File: config.mk
export PLATFORM = asap7
export DESIGN_NAME = bip_control_unit_flat
export DESIGN_NICKNAME = d
export VERILOG_FILES = /design/src/rtl/bip_pkg.sv /design/src/rtl/bip_control_unit_if.sv /design/src/rtl/bip_instr_decoder.sv /design/src/rtl/bip_control_unit.sv /design/src/flat_wrapper.sv
export SDC_FILE = /design/constraint.sdc
export NUM_CORES = 1
export LEC_CHECK = 0
export BUFFER_PORTS_ARGS = -buffer_cell BUFx2_ASAP7_75t_R
export CORE_UTILIZATION = 56
export CORNER = TC
export CTS_BUF_LIST = BUFx8_ASAP7_75t_R
export DETAILED_ROUTE_END_ITERATION = 10
export GPL_TIMING_DRIVEN = 0
export PLACE_DENSITY = 0.84
export SLEW_MARGIN = 25
export SYNTH_ARGS = -nofsm -noshare
export SYNTH_HDL_FRONTEND = slang
export SYNTH_SLANG_ARGS = --single-unit
File: constraint.sdc
# times in ps, capacitances in fF
create_clock -name clk -period 350 [get_ports clk]
set_input_delay 52.5 -clock clk [delete_from_list [all_inputs] [get_ports clk]]
set_output_delay 52.5 -clock clk [all_outputs]
set_load 1 [all_outputs]
File: src/rtl/bip_pkg.sv
// Shared definitions for the BIP control unit: opcode map, accumulator mux
// encodings, sequencer states and the decoder output bundle.
package bip_pkg;

  localparam int OPW = 5;

  localparam logic [OPW-1:0] OPC_HLT  = 5'b00000;
  localparam logic [OPW-1:0] OPC_STO  = 5'b00001;
  localparam logic [OPW-1:0] OPC_LD   = 5'b00010;
  localparam logic [OPW-1:0] OPC_LDI  = 5'b00011;
  localparam logic [OPW-1:0] OPC_ADD  = 5'b00100;
  localparam logic [OPW-1:0] OPC_ADDI = 5'b00101;
  localparam logic [OPW-1:0] OPC_SUB  = 5'b00110;
  localparam logic [OPW-1:0] OPC_SUBI = 5'b00111;
  localparam logic [OPW-1:0] OPC_JMP  = 5'b01000;
  localparam logic [OPW-1:0] OPC_BEQ  = 5'b01001;
  localparam logic [OPW-1:0] OPC_BNE  = 5'b01010;
  localparam logic [OPW-1:0] OPC_OUT  = 5'b01011;

  localparam logic [1:0] SELA_RAM = 2'b00;
  localparam logic [1:0] SELA_IMM = 2'b01;
  localparam logic [1:0] SELA_ALU = 2'b10;

  typedef enum logic [1:0] {
    ST_IDLE = 2'b00,
    ST_RUN  = 2'b01,
    ST_HALT = 2'b10
  } state_t;

  typedef struct packed {
    logic [1:0] sel_a;
    logic       sel_b;
    logic       wr_acc;
    logic       op;
    logic       wr_ram;
    logic       rd_ram;
    logic       is_out;
    logic       is_jmp;
    logic       is_beq;
    logic       is_bne;
    logic       is_hlt;
  } dec_t;

endpackage

File: src/rtl/bip_control_unit_if.sv
// Bus between the control unit and its neighbours (program memory,
// datapath, UART TX). master = control unit side, slave = environment side.
//   start_bip, op_code, operand, acc_zero, uart_ready : into the control unit
//   addr, sel_a, sel_b, wr_acc, op, wr_ram, rd_ram,
//   wr_uart, halted, cycle_count                      : out of the control unit
interface bip_control_unit_if
  import bip_pkg::*;
#(
  parameter int AB = 11,
  parameter int OB = 11,
  parameter int CW = 16
);
  logic           start_bip;
  logic [OPW-1:0] op_code;
  logic [OB-1:0]  operand;
  logic           acc_zero;
  logic           uart_ready;
  logic [AB-1:0]  addr;
  logic [1:0]     sel_a;
  logic           sel_b;
  logic           wr_acc;
  logic           op;
  logic           wr_ram;
  logic           rd_ram;
  logic           wr_uart;
  logic           halted;
  logic [CW-1:0]  cycle_count;

  modport master (
    input  start_bip, op_code, operand, acc_zero, uart_ready,
    output addr, sel_a, sel_b, wr_acc, op, wr_ram, rd_ram, wr_uart,
           halted, cycle_count
  );

  modport slave (
    output start_bip, op_code, operand, acc_zero, uart_ready,
    input  addr, sel_a, sel_b, wr_acc, op, wr_ram, rd_ram, wr_uart,
           halted, cycle_count
  );
endinterface

File: src/rtl/bip_instr_decoder.sv
// Purely combinational opcode decoder.
//   op_code : 5-bit opcode of the instruction at the current PC
//   dec     : datapath controls plus flow-control flags (is_out/jmp/beq/bne/hlt)
// Unlisted opcodes decode as NOP (everything 0).
module bip_instr_decoder
  import bip_pkg::*;
(
  input  logic [OPW-1:0] op_code,
  output dec_t           dec
);

  always_comb begin
    dec = '0;
    case (op_code)
      OPC_HLT:  dec.is_hlt = 1'b1;
      OPC_STO:  dec.wr_ram = 1'b1;
      OPC_LD: begin
        dec.sel_a  = SELA_RAM;
        dec.rd_ram = 1'b1;
        dec.wr_acc = 1'b1;
      end
      OPC_LDI: begin
        dec.sel_a  = SELA_IMM;
        dec.wr_acc = 1'b1;
      end
      OPC_ADD, OPC_SUB: begin
        dec.sel_a  = SELA_ALU;
        dec.sel_b  = 1'b0;
        dec.op     = (op_code == OPC_SUB);
        dec.rd_ram = 1'b1;
        dec.wr_acc = 1'b1;
      end
      OPC_ADDI, OPC_SUBI: begin
        dec.sel_a  = SELA_ALU;
        dec.sel_b  = 1'b1;
        dec.op     = (op_code == OPC_SUBI);
        dec.wr_acc = 1'b1;
      end
      OPC_JMP: dec.is_jmp = 1'b1;
      OPC_BEQ: dec.is_beq = 1'b1;
      OPC_BNE: dec.is_bne = 1'b1;
      OPC_OUT: begin
        dec.is_out = 1'b1;
        dec.rd_ram = 1'b1;
      end
      default: dec = '0;
    endcase
  end

endmodule

File: src/rtl/bip_control_unit.sv
// BIP control unit: program counter, instruction decode and run/halt
// sequencer. One instruction per RUN cycle; controls are combinational from
// op_code so they line up with addr, and the datapath commits on the next edge.
//   clk, rst_n : clock, async active-low reset
//   bus        : master side of bip_control_unit_if (memory/datapath/UART)
// AB = PC width, OB = operand width (OB >= AB), CW = saturating cycle counter.
module bip_control_unit
  import bip_pkg::*;
#(
  parameter int AB = 11,
  parameter int OB = 11,
  parameter int CW = 16
)(
  input  logic                 clk,
  input  logic                 rst_n,
  bip_control_unit_if.master   bus
);

  dec_t          dec;
  state_t        state_q, state_d;
  logic [AB-1:0] pc_q, pc_d, pc_inc, tgt;
  logic [CW-1:0] cc_q, cc_d;
  logic          run;

  bip_instr_decoder u_dec (
    .op_code (bus.op_code),
    .dec     (dec)
  );

  assign run    = (state_q == ST_RUN);
  assign pc_inc = pc_q + AB'(1);          // wraps modulo 2^AB
  assign tgt    = bus.operand[AB-1:0];

  always_ff @(posedge clk or negedge rst_n) begin
    if (!rst_n) begin
      state_q <= ST_IDLE;
      pc_q    <= '0;
      cc_q    <= '0;
    end else begin
      state_q <= state_d;
      pc_q    <= pc_d;
      cc_q    <= cc_d;
    end
  end

  always_comb begin
    state_d = state_q;
    pc_d    = pc_q;
    cc_d    = cc_q;
    case (state_q)
      ST_IDLE, ST_HALT: begin
        // A (re)start always begins a fresh run from address 0.
        if (bus.start_bip) begin
          state_d = ST_RUN;
          pc_d    = '0;
          cc_d    = '0;
        end
      end
      ST_RUN: begin
        // Every RUN cycle counts, including UART stalls and the HLT cycle.
        if (cc_q != '1) cc_d = cc_q + CW'(1);
        pc_d = pc_inc;
        if (dec.is_hlt) begin
          state_d = ST_HALT;
          pc_d    = pc_q;
        end else if (dec.is_jmp) begin
          pc_d = tgt;
        end else if (dec.is_beq && bus.acc_zero) begin
          pc_d = tgt;
        end else if (dec.is_bne && !bus.acc_zero) begin
          pc_d = tgt;
        end else if (dec.is_out && !bus.uart_ready) begin
          // Stall on OUT until the UART takes the byte; the strobe and the
          // PC advance happen in the same cycle, so a strobe never repeats
          // on one address.
          pc_d = pc_q;
        end
      end
      default: state_d = ST_IDLE;
    endcase
  end

  // Controls are gated by RUN so IDLE/HALT (and reset) present all zeros.
  assign bus.addr        = pc_q;
  assign bus.sel_a       = run ? dec.sel_a  : SELA_RAM;
  assign bus.sel_b       = run & dec.sel_b;
  assign bus.wr_acc      = run & dec.wr_acc;
  assign bus.op          = run & dec.op;
  assign bus.wr_ram      = run & dec.wr_ram;
  assign bus.rd_ram      = run & dec.rd_ram;
  assign bus.wr_uart     = run & dec.is_out & bus.uart_ready;
  assign bus.halted      = (state_q == ST_HALT);
  assign bus.cycle_count = cc_q;

endmodule

File: src/flat_wrapper.sv
// flat-port wrapper written by rule: the top's interface ports become plain ports
module bip_control_unit_flat import bip_pkg::*;
#(
  parameter int AB = 11,
  parameter int OB = 11,
  parameter int CW = 16
)
  (clk, rst_n, bus_start_bip, bus_op_code, bus_operand, bus_acc_zero, bus_uart_ready, bus_addr, bus_sel_a, bus_sel_b, bus_wr_acc, bus_op, bus_wr_ram, bus_rd_ram, bus_wr_uart, bus_halted, bus_cycle_count);
  bip_control_unit_if #(.AB(AB), .OB(OB), .CW(CW)) bus_i ();
  input  logic clk;
  input  logic rst_n;
  input wire logic [$bits(bus_i.start_bip)-1:0] bus_start_bip;
  input wire logic [$bits(bus_i.op_code)-1:0] bus_op_code;
  input wire logic [$bits(bus_i.operand)-1:0] bus_operand;
  input wire logic [$bits(bus_i.acc_zero)-1:0] bus_acc_zero;
  input wire logic [$bits(bus_i.uart_ready)-1:0] bus_uart_ready;
  output wire logic [$bits(bus_i.addr)-1:0] bus_addr;
  output wire logic [$bits(bus_i.sel_a)-1:0] bus_sel_a;
  output wire logic [$bits(bus_i.sel_b)-1:0] bus_sel_b;
  output wire logic [$bits(bus_i.wr_acc)-1:0] bus_wr_acc;
  output wire logic [$bits(bus_i.op)-1:0] bus_op;
  output wire logic [$bits(bus_i.wr_ram)-1:0] bus_wr_ram;
  output wire logic [$bits(bus_i.rd_ram)-1:0] bus_rd_ram;
  output wire logic [$bits(bus_i.wr_uart)-1:0] bus_wr_uart;
  output wire logic [$bits(bus_i.halted)-1:0] bus_halted;
  output wire logic [$bits(bus_i.cycle_count)-1:0] bus_cycle_count;
  assign bus_i.start_bip = bus_start_bip;
  assign bus_i.op_code = bus_op_code;
  assign bus_i.operand = bus_operand;
  assign bus_i.acc_zero = bus_acc_zero;
  assign bus_i.uart_ready = bus_uart_ready;
  assign bus_addr = bus_i.addr;
  assign bus_sel_a = bus_i.sel_a;
  assign bus_sel_b = bus_i.sel_b;
  assign bus_wr_acc = bus_i.wr_acc;
  assign bus_op = bus_i.op;
  assign bus_wr_ram = bus_i.wr_ram;
  assign bus_rd_ram = bus_i.rd_ram;
  assign bus_wr_uart = bus_i.wr_uart;
  assign bus_halted = bus_i.halted;
  assign bus_cycle_count = bus_i.cycle_count;
  bip_control_unit #(.AB(AB), .OB(OB), .CW(CW)) u_core (.clk(clk), .rst_n(rst_n), .bus(bus_i));
endmodule
==> flow_metrics.env, run 1 <==
export IMPL_drtAntennaViolNets=0
export IMPL_cts_max_level=2
export IMPL_top_layer_used="M5"
export IMPL_insertion_delay_ps=46
export IMPL_power_density_mw_per_mm2=12400
export IMPL_nets=346
export IMPL_fin_crit_sh=0.961
export IMPL_async_flop_share=1.00
export IMPL_p_total_mw=0.464
export IMPL_start_kind="flip-flop"
export IMPL_sw_frac_of_total=0.402
export IMPL_syn2layout_area_growth_pct=26.8
export IMPL_clk_pin_slew_worst_paths_ps=13
export IMPL_worst_r2r_path_depth=7
export IMPL_io_buffers=56
export IMPL_multi_input_area_um2=15.7
export IMPL_worstMarginPinSlew_ps=128
export IMPL_grt_overflow_total=0
export IMPL_synth_area_leaders="DFFASRHQNx1, AO21x1, INVx1"
export IMPL_setup_viol=0
export IMPL_cts_sinks=29
export IMPL_cts_buffers=5
export IMPL_fin_tns_setup_ps=0
export IMPL_vias=2643
export IMPL_avgSynthCellArea_um2=0.127
export IMPL_gp_congestion=0.577
export IMPL_timing_rr_start="u_core.bus.cycle_count[5]$_DFFE_PN0P_"
export IMPL_cp_endpoint="bus_sel_a[0]"
export IMPL_p_switching_mw=0.187
export IMPL_drv_slew=0
export IMPL_final_cells=378
export IMPL_layout_drive_gt1_share=0.340
export IMPL_combinationalPowerShare=0.516
export IMPL_r2r_setup_slack_ps=29
export IMPL_drt_initial_drc_count=73
export IMPL_syn_inst=233
export IMPL_final_hold_violation_count=0
export IMPL_clockBufferDepth=2
export IMPL_post_place_ws_ps=29.3
export IMPL_synth_area_um2=29.6
export IMPL_cts_root_buf="BUFx8"
export IMPL_wl_m4_um=78
export IMPL_fillers=280
export IMPL_layout_setup_ws_ps=13.7
export IMPL_grt_pass1_vias=2338
export IMPL_grt_pass1_wl_um=1020
export IMPL_leakagePower_nw=28.8
export IMPL_seq_area_um2=11.0
export IMPL_core_um2=50.8
export IMPL_hpwlAfterDp_um=488
export IMPL_ios=57
export IMPL_fmax_ghz=2.97
export IMPL_period_minus_slack_ps=336
export IMPL_dr_pass1_iters=4
export IMPL_yosysTopAreaCell="DFFASRHQNx1"
export IMPL_synth_seq_cells=29
export IMPL_holdCritPathClass="primary input to async pin"
export IMPL_drv_cap=0
export IMPL_wl_per_cell_um=1.68
export IMPL_synth_top_area_share=0.372
export IMPL_synthFlopType="DFFASRHQNx1"
export IMPL_rsz0062_at_grt="false"
export IMPL_m2Wirelength_um=218
export IMPL_crit_fanout=10
export IMPL_max_vdd_ir_drop_mv=3.04
export IMPL_yosysSeqAreaShare=0.372
export IMPL_synth_distinct_cells=28
export IMPL_initial_core_util=0.582
export IMPL_netlist_top_cells_count="INVx1, DFFASRHQNx1, AO21x1"
export IMPL_place_inst=369
export IMPL_status="complete, no violations"
export IMPL_internal_power_mw=0.277
export IMPL_antennaDiodeCount=0
export IMPL_die_height_um=9.26
export IMPL_synth_warnings=1
export IMPL_wl_um=636
export IMPL_crit_required_ps=298
export IMPL_cts_tree="done"
export IMPL_rr_endpoint="u_core.bus.cycle_count[3]$_DFFE_PN0P_"
export IMPL_vias_per_cell=6.99
export IMPL_grt_usage=0.0909
export IMPL_p_seq_frac=0.301
export IMPL_critPathLaunch="u_core.state_q[0]$_DFFE_PN0P_"
export IMPL_skew_ps=1.95
export IMPL_grt_max_degree=30
export IMPL_rows=26
export IMPL_die_area_um2=85.8
export IMPL_maxSlewHeadroom=0.599
export IMPL_m3_length_um=306
export IMPL_dieWidth_um=9.26
export IMPL_critical_path_class="flip-flop to primary output"
export IMPL_worstPathArrival_ps=284
export IMPL_critPathCaptureType="primary output"
export IMPL_drc=0
export IMPL_cts_hold_buffers=0
export IMPL_yosysMostFrequentCell="INVx1"
export IMPL_clkPwrFrac=0.183
==> per-layer routing <==
metal,vias to the layer above,GRT usage
M1,980,-
M2,1396,0.199
M3,223,0.174
M4,44,0.0340
M5,0,0.0394
M6,0,0
M7,-,0
==> cells in the final DEF, fill, tap and decap left out, types with 2 or more instances in the layout <==
cell and instances:
INVx1 42, OR5x1 3, AO32x1 8, OR2x2 8, AND2x2 8, OA21x2 12
AND3x1 7, BUFx8 5, OAI21x1 11, OR3x1 13, AO221x1 2, TIEHIx1 29
AO22x1 11, NAND2x1 6, OA211x2 5, AO21x1 23, AOI211x1 2, NOR2x1 12
OR4x1 8, BUFx6f 3, AOI21x1 4, AND5x1 3, DFFASRHQNx1 29, BUFx2 65
==> cells by family (layout without fill, tap and decap cells) <==
kind of cell / count (synthesis) / after routing / synth area share
AO/OA/AOI/OAI: 82 / 82 / 0.316
buffers and inverters: 52 / 117 / 0.0962
flip-flops: 29 / 29 / 0.372
other: 1 / 29 / 0.00148
AND/OR/NAND/NOR: 69 / 69 / 0.215
==> worst max-delay path: stages (launching register included) <==
cell and delay (ps):
DFFASRHQNx1 65, INVx2 26, AND2x2 39, BUFx2 40, AND5x1 45, BUFx2 21
==> timing repair <==
action                                  in CTS  in global routing
gates resized for setup                      1                  0
endpoints found under the setup margin       4                  0
setup buffers                                1                  0
==> power groups by stage <==
stage | Sequential, mW | Combinational [mW] | Clock [mW]
6_report | 0.140 | 0.239 | 0.0849
5_1_grt | 0.142 | 0.252 | 0.0887
4_1_cts | 0.139 | 0.240 | 0.0850
3_5_place_dp | 0.142 | 0.236 | 0
3_3_place_gp | 0.141 | 0.234 | 0
2_1_floorplan | 0.137 | 0.183 | 0
==> per-stage QoR <==
step / instance area, um2 / utilization / hold WS, ps
2_1_floorplan: 30.8 / - / 31.3
3_3_place_gp: 36.4 / 0.716 / 59.9
3_5_place_dp: 36.4 / 0.716 / 60.4
4_1_cts: 37.5 / 0.738 / 28.2
5_1_grt: 37.5 / 0.738 / 28.1
6_report: 37.5 / 0.738 / 26.2
==> final cells by class <==
class	count	area share
Sequential cell	29	0.293
Tie cell	29	0.0338
Clock inverter	3	0.00350
Buffer	12	0.0292
Multi-Input combinational cell	151	0.418
Clock buffer	5	0.0233
Inverter	40	0.0471
Timing Repair Buffer	57	0.111
Tap cell	52	0.0405
==> how the worst min path moves through the flow <==
stage / start / endpoint / slack, ps / depth (start not counted)
after detailed placement: u_core.bus.cycle_count[15]$_DFFE_PN0P_ / u_core.bus.cycle_count[15]$_DFFE_PN0P_ / 60 / 1
final: rst_n / u_core.bus.cycle_count[14]$_DFFE_PN0P_ / 26 / 1
after global routing: rst_n / u_core.bus.cycle_count[14]$_DFFE_PN0P_ / 28 / 1
after CTS: rst_n / u_core.bus.cycle_count[14]$_DFFE_PN0P_ / 28 / 1
after global placement: u_core.bus.cycle_count[15]$_DFFE_PN0P_ / u_core.bus.cycle_count[15]$_DFFE_PN0P_ / 60 / 1
after floorplan: rst_n / u_core.bus.addr[0]$_DFFE_PN0P_ / 31 / 0
==> sequential cells by signal (all words and copies together) (netlist names) <==
name	cells
u_core.bus.addr	11
u_core.bus.cycle_count	16
u_core.state_q	2
Note: power is estimated with default switching activity, not from simulation.
==> inputs of run 2 (changes only) <==
==> constraint.sdc (replaced) <==
# times in ps, capacitances in fF
create_clock -name clk -period 350 [get_ports clk]
set_input_delay 87.5 -clock clk [delete_from_list [all_inputs] [get_ports clk]]
set_output_delay 87.5 -clock clk [all_outputs]
set_load 1 [all_outputs]
==> run 2 against run 1 <==
Effect of this change:
- clock skew up 0.10 ps
- total power is 1.0% higher
- largest cell class unchanged
- worst setup slack lost 6.0 ps
- flip-flop and latch count unchanged
- largest power group unchanged
==> flow_metrics.env, run 2 (synthesized netlist as in run 1, its figures left out) <==
export IMPL_status="complete, no violations"
export IMPL_max_vdd_ir_drop_mv=2.95
export IMPL_cts_root_buf="BUFx8"
export IMPL_skew_ps=2.05
export IMPL_cp_depth=6
export IMPL_insertion_delay_ps=46
export IMPL_final_hold_violation_count=0
export IMPL_largest_reg_flops=16
export IMPL_cts_max_level=2
export IMPL_crit_required_ps=263
export IMPL_cts_buffers=5
export IMPL_worstMarginPinSlew_ps=129
export IMPL_gp_congestion=0.577
export IMPL_fillers=275
export IMPL_p_switching_mw=0.188
export IMPL_crit_family="compound AO/OA/AOI/OAI gates"
export IMPL_wl_per_cell_um=1.68
export IMPL_holdCritPathClass="flip-flop to flip-flop"
export IMPL_critical_path_class="flip-flop to primary output"
export IMPL_layout_drive_gt1_share=0.343
export IMPL_dr_pass1_iters=4
export IMPL_path_buf_inv=3
export IMPL_antennaDiodeCount=0
export IMPL_clockBufferDepth=2
export IMPL_drv_cap=0
export IMPL_grt_overflow_total=0
export IMPL_final_util=0.741
export IMPL_setup_viol=0
export IMPL_crit_fanout=8
export IMPL_wl_um=635
export IMPL_critPathCaptureType="primary output"
export IMPL_fmax_ghz=2.92
export IMPL_dieWidth_um=9.26
export IMPL_initial_core_util=0.582
export IMPL_grt_max_degree=30
export IMPL_hpwlAfterDp_um=488
export IMPL_sw_frac_of_total=0.400
export IMPL_layout_commonest_cell="BUFx2"
export IMPL_top_usage_layer="M2"
export IMPL_grt_pass1_wl_um=1030
export IMPL_drtAntennaViolNets=0
export IMPL_leakagePower_nw=29.1
export IMPL_fin_crit_sh=0.978
export IMPL_p_total_mw=0.469
export IMPL_p_seq_frac=0.298
export IMPL_die_height_um=9.26
export IMPL_core_um2=50.8
export IMPL_post_place_ws_ps=1.39
export IMPL_vias_per_cell=6.91
export IMPL_drt_initial_drc_count=59
export IMPL_maxSlewHeadroom=0.597
export IMPL_syn2layout_area_growth_pct=27.4
export IMPL_combinationalPowerShare=0.521
export IMPL_grt_util_m3=0.176
export IMPL_clkPwrFrac=0.181
export IMPL_min_path_cells=1
export IMPL_die_area_um2=85.8
export IMPL_worstPathArrival_ps=255
export IMPL_period_minus_slack_ps=342
export IMPL_crit_top_cell="BUFx2"
export IMPL_postPlaceCellArea_um2=36.4
export IMPL_vias=2620
export IMPL_nets=347
export IMPL_cts_tree="done"
export IMPL_start_kind="flip-flop"
export IMPL_internal_power_mw=0.281
export IMPL_ios=57
export IMPL_drv_slew=0
export IMPL_rsz0062_at_grt="false"
export IMPL_fin_tns_setup_ps=0
export IMPL_layout_setup_ws_ps=7.61
export IMPL_use_m2=0.199
export IMPL_fin_area_um2=37.7
export IMPL_final_cell_mix="BUFx2, INVx1, DFFASRHQNx1, TIEHIx1, AO21x1"
export IMPL_grt_pass1_vias=2349
export IMPL_m4_usage=0.0340
export IMPL_drc=0
export IMPL_critPathMaxStageDelay_ps=63
export IMPL_power_density_mw_per_mm2=12500
export IMPL_slowest_stage="DFFASRHQNx1"
export IMPL_path_cells="INVx2 -> AND2x4 -> OA211x2 -> BUFx2 -> AO32x1 -> BUFx2"
export IMPL_clk_pin_slew_worst_paths_ps=13
export IMPL_rows=26
export IMPL_worst_r2r_path_depth=7
export IMPL_grt_usage=0.0914
export IMPL_cts_sinks=29
export IMPL_io_buffers=56
run 2: power by group through the flow:
stage,sequential (mW),combinational [mW],clock [mW]
global route,0.142,0.256,0.0887
global placement,0.141,0.234,0
CTS,0.139,0.245,0.0850
floorplan,0.137,0.183,0
detailed placement,0.142,0.236,0
finish,0.140,0.244,0.0849
run 2: cell type report:
type	count	area (um2)	area share
Buffer	11	1.04	0.0275
Clock buffer	5	0.875	0.0232
Clock inverter	3	0.131	0.00348
Inverter	40	1.76	0.0468
Multi-Input combinational cell	151	15.7	0.418
Sequential cell	29	11.0	0.292
Tap cell	52	1.52	0.0403
Tie cell	29	1.27	0.0337
Timing Repair Buffer	59	4.34	0.115
run 2: routing by layer:
metal,wire [um],up-vias
M1,-,982
M2,218,1371
M3,305,224
M4,78,43
M5,32,0
M6,0,0
M7,0,-
run 2: timing repair:
action | CTS | global route
hold buffers | 0 | 0
setup buffers | 3 | 0
endpoints found under the hold margin | 0 | 0
resized for setup | 5 | 0
setup endpoints to repair | 7 | 1
run 2: final timing paths:
| path | from | endpoint | slack [ps] |
|---|---|---|---|
| max reg2reg | u_core.bus.cycle_count[5]$_DFFE_PN0P_ | u_core.bus.cycle_count[3]$_DFFE_PN0P_ | 26 |
| max | u_core.state_q[0]$_DFFE_PN0P_ | bus_rd_ram | 8 |
| min | u_core.bus.cycle_count[15]$_DFFE_PN0P_ | u_core.bus.cycle_count[15]$_DFFE_PN0P_ | 60 |
| max in group asynchronous | rst_n | u_core.bus.addr[5]$_DFFE_PN0P_ | 261 |
| min in group asynchronous | rst_n | u_core.bus.cycle_count[14]$_DFFE_PN0P_ | 61 |
| min reg2reg | u_core.bus.cycle_count[15]$_DFFE_PN0P_ | u_core.bus.cycle_count[15]$_DFFE_PN0P_ | 60 |
run 2: through the flow:
step                hold slack, ps  instances
floorplan                     57.8        261
global placement              59.9        369
detailed placement            60.4        369
CTS                           60.2        380
global route                  62.0        379
finish                        59.8        379
==> inputs of run 3 (changes only) <==
PLACE_DENSITY = 0.95   (was 0.84)
==> run 3 against run 2 <==
Effect of this change:
- critical path depth decreased by 1
- global-route usage rose by 0.95 points
- sequential power about the same
- sequential share of layout area fell by 0.20 points
- worst hold slack improved by 0.98 ps
- routed wire length increased by 10%
- die area stayed put
==> flow_metrics.env, run 3 (synthesized netlist as in run 1, its figures left out) <==
export IMPL_fillers=260
export IMPL_crit_top_cell="BUFx2"
export IMPL_grt_overflow_total=0
export IMPL_cts_buffers=5
export IMPL_crit_fanout=10
export IMPL_combinationalPowerShare=0.501
export IMPL_insertion_delay_ps=47
export IMPL_crit_required_ps=263
export IMPL_timing_rr_start="u_core.bus.cycle_count[5]$_DFFE_PN0P_"
export IMPL_post_place_ws_ps=4.30
export IMPL_cts_max_level=2
export IMPL_leakagePower_nw=29.5
export IMPL_final_util=0.747
export IMPL_cts_tree="done"
export IMPL_io_buffers=56
export IMPL_critical_path_class="flip-flop to primary output"
export IMPL_m4_usage=0.0401
export IMPL_rows=26
export IMPL_layout_commonest_cell="BUFx2"
export IMPL_start_kind="flip-flop"
export IMPL_worst_r2r_path_depth=7
export IMPL_dieWidth_um=9.26
export IMPL_use_m2=0.213
export IMPL_place_inst=369
export IMPL_final_hold_violation_count=0
export IMPL_cts_sinks=29
export IMPL_sw_frac_of_total=0.394
export IMPL_initial_core_util=0.582
export IMPL_m2Wirelength_um=219
export IMPL_vias_per_cell=7.03
export IMPL_path_cells="INVx2 -> AND2x4 -> BUFx2 -> AND5x1 -> BUFx2"
export IMPL_wl_m4_um=111
export IMPL_layout_setup_ws_ps=7.07
export IMPL_fmax_ghz=2.92
export IMPL_die_area_um2=85.8
export IMPL_critPathMaxStageDelay_ps=65
export IMPL_drt_initial_drc_count=30
export IMPL_layout_drive_gt1_share=0.352
export IMPL_wl_per_cell_um=1.84
export IMPL_final_cell_mix="BUFx2, INVx1, DFFASRHQNx1, TIEHIx1, AO21x1"
export IMPL_antennaDiodeCount=0
export IMPL_core_um2=50.8
export IMPL_whs_ps=60.8
export IMPL_p_seq_frac=0.287
export IMPL_slowest_stage="DFFASRHQNx1"
export IMPL_wl_um=699
export IMPL_internal_power_mw=0.299
export IMPL_period_minus_slack_ps=343
export IMPL_drv_slew=0
export IMPL_maxSlewHeadroom=0.599
export IMPL_p_total_mw=0.493
export IMPL_syn2layout_area_growth_pct=28.3
export IMPL_rr_endpoint="u_core.bus.cycle_count[3]$_DFFE_PN0P_"
export IMPL_r2r_setup_slack_ps=23
export IMPL_dr_pass1_iters=3
export IMPL_worstMarginPinSlew_ps=128
export IMPL_grt_pass1_wl_um=1130
export IMPL_fin_tns_setup_ps=0
export IMPL_top_usage_layer="M2"
export IMPL_drtAntennaViolNets=0
export IMPL_grt_util_m3=0.204
export IMPL_vias=2664
export IMPL_nets=347
export IMPL_clk_pin_slew_worst_paths_ps=14
export IMPL_hpwlAfterDp_um=515
export IMPL_largest_reg_flops=16
export IMPL_cts_root_buf="BUFx8"
export IMPL_clockBufferDepth=2
export IMPL_drv_cap=0
export IMPL_gp_congestion=0.562
export IMPL_holdCritPathClass="primary input to async pin"
export IMPL_setup_viol=0
export IMPL_rsz0062_at_grt="false"
export IMPL_crit_family="simple AND/OR/NAND/NOR gates"
export IMPL_grt_pass1_vias=2479
export IMPL_path_buf_inv=3
export IMPL_skew_ps=2.12
export IMPL_status="complete, no violations"
export IMPL_ios=57
export IMPL_critPathCaptureType="primary output"
export IMPL_fin_area_um2=37.9
export IMPL_p_switching_mw=0.194
export IMPL_worstPathArrival_ps=255
export IMPL_power_density_mw_per_mm2=13000
export IMPL_grt_max_degree=30
export IMPL_final_cells=379
export IMPL_drc=0
export IMPL_postPlaceCellArea_um2=36.4
export IMPL_grt_usage=0.101
export IMPL_max_vdd_ir_drop_mv=3.29
export IMPL_clkPwrFrac=0.212
export IMPL_die_height_um=9.26
export IMPL_fin_crit_sh=0.980
export IMPL_m3_length_um=337
[run 3: cell types whose count changed in the layout (fill, tap and decap cells not counted)]
cell | before | now
BUFx3 | 4 | 3
INVx2 | 1 | 2
BUFx2 | 63 | 64
BUFx8 | 5 | 7
INVx1 | 42 | 39
[run 3: cell type report]
class	count	area, um2	share of cell area
tie cells	29	1.27	0.0334
repair buffers	59	4.34	0.115
well taps	52	1.52	0.0400
clock buffers	7	1.22	0.0323
flip-flops and latches	29	11.0	0.290
clock inverters	1	0.0583	0.00154
inverters	40	1.76	0.0465
multi-input cells	151	15.7	0.415
plain buffers	11	1.02	0.0269
[run 3: worst max-delay path by stage]
stage	start	slack, ps	cells after the start	endpoint
after detailed placement	u_core.state_q[0]$_DFFE_PN0P_	4	5	bus_wr_ram
after CTS	u_core.state_q[1]$_DFFE_PN0P_	3	6	bus_rd_ram
after global routing	u_core.state_q[0]$_DFFE_PN0P_	0.8	5	bus_wr_ram
final	u_core.state_q[0]$_DFFE_PN0P_	7	5	bus_wr_ram
after global placement	u_core.state_q[0]$_DFFE_PN0P_	4	5	bus_sel_a[0]
after floorplan	u_core.state_q[0]$_DFFE_PN0P_	41	5	bus_rd_ram
[run 3: power by group through the flow]
stage	Sequential, mW	Clock (mW)	Combinational, mW
final	0.141	0.105	0.247
after global routing	0.143	0.107	0.257
after CTS	0.140	0.104	0.246
after detailed placement	0.142	0	0.236
after global placement	0.141	0	0.232
after floorplan	0.137	0	0.183
[run 3: routing by layer]
metal,vias up,part of all wire
M1,982,-
M2,1367,0.31
M3,272,0.48
M4,43,0.16
M5,0,0.043
M6,0,0
M7,-,0
[run 3: worst reg2reg max path, stage delays in order, from the launching register on]
cell         delay [ps]
DFFASRHQNx1          75
OR4x1                60
OR4x1                47
BUFx6f               23
OAI21x1              25
BUFx6f               31
AO32x1               29
OA21x2               22
[run 3: timing repair]
item / CTS / global route
gates resized for setup: 4 / 0
hold buffers: 0 / 0
endpoints found under the setup margin: 7 / 1
setup buffers: 3 / 0
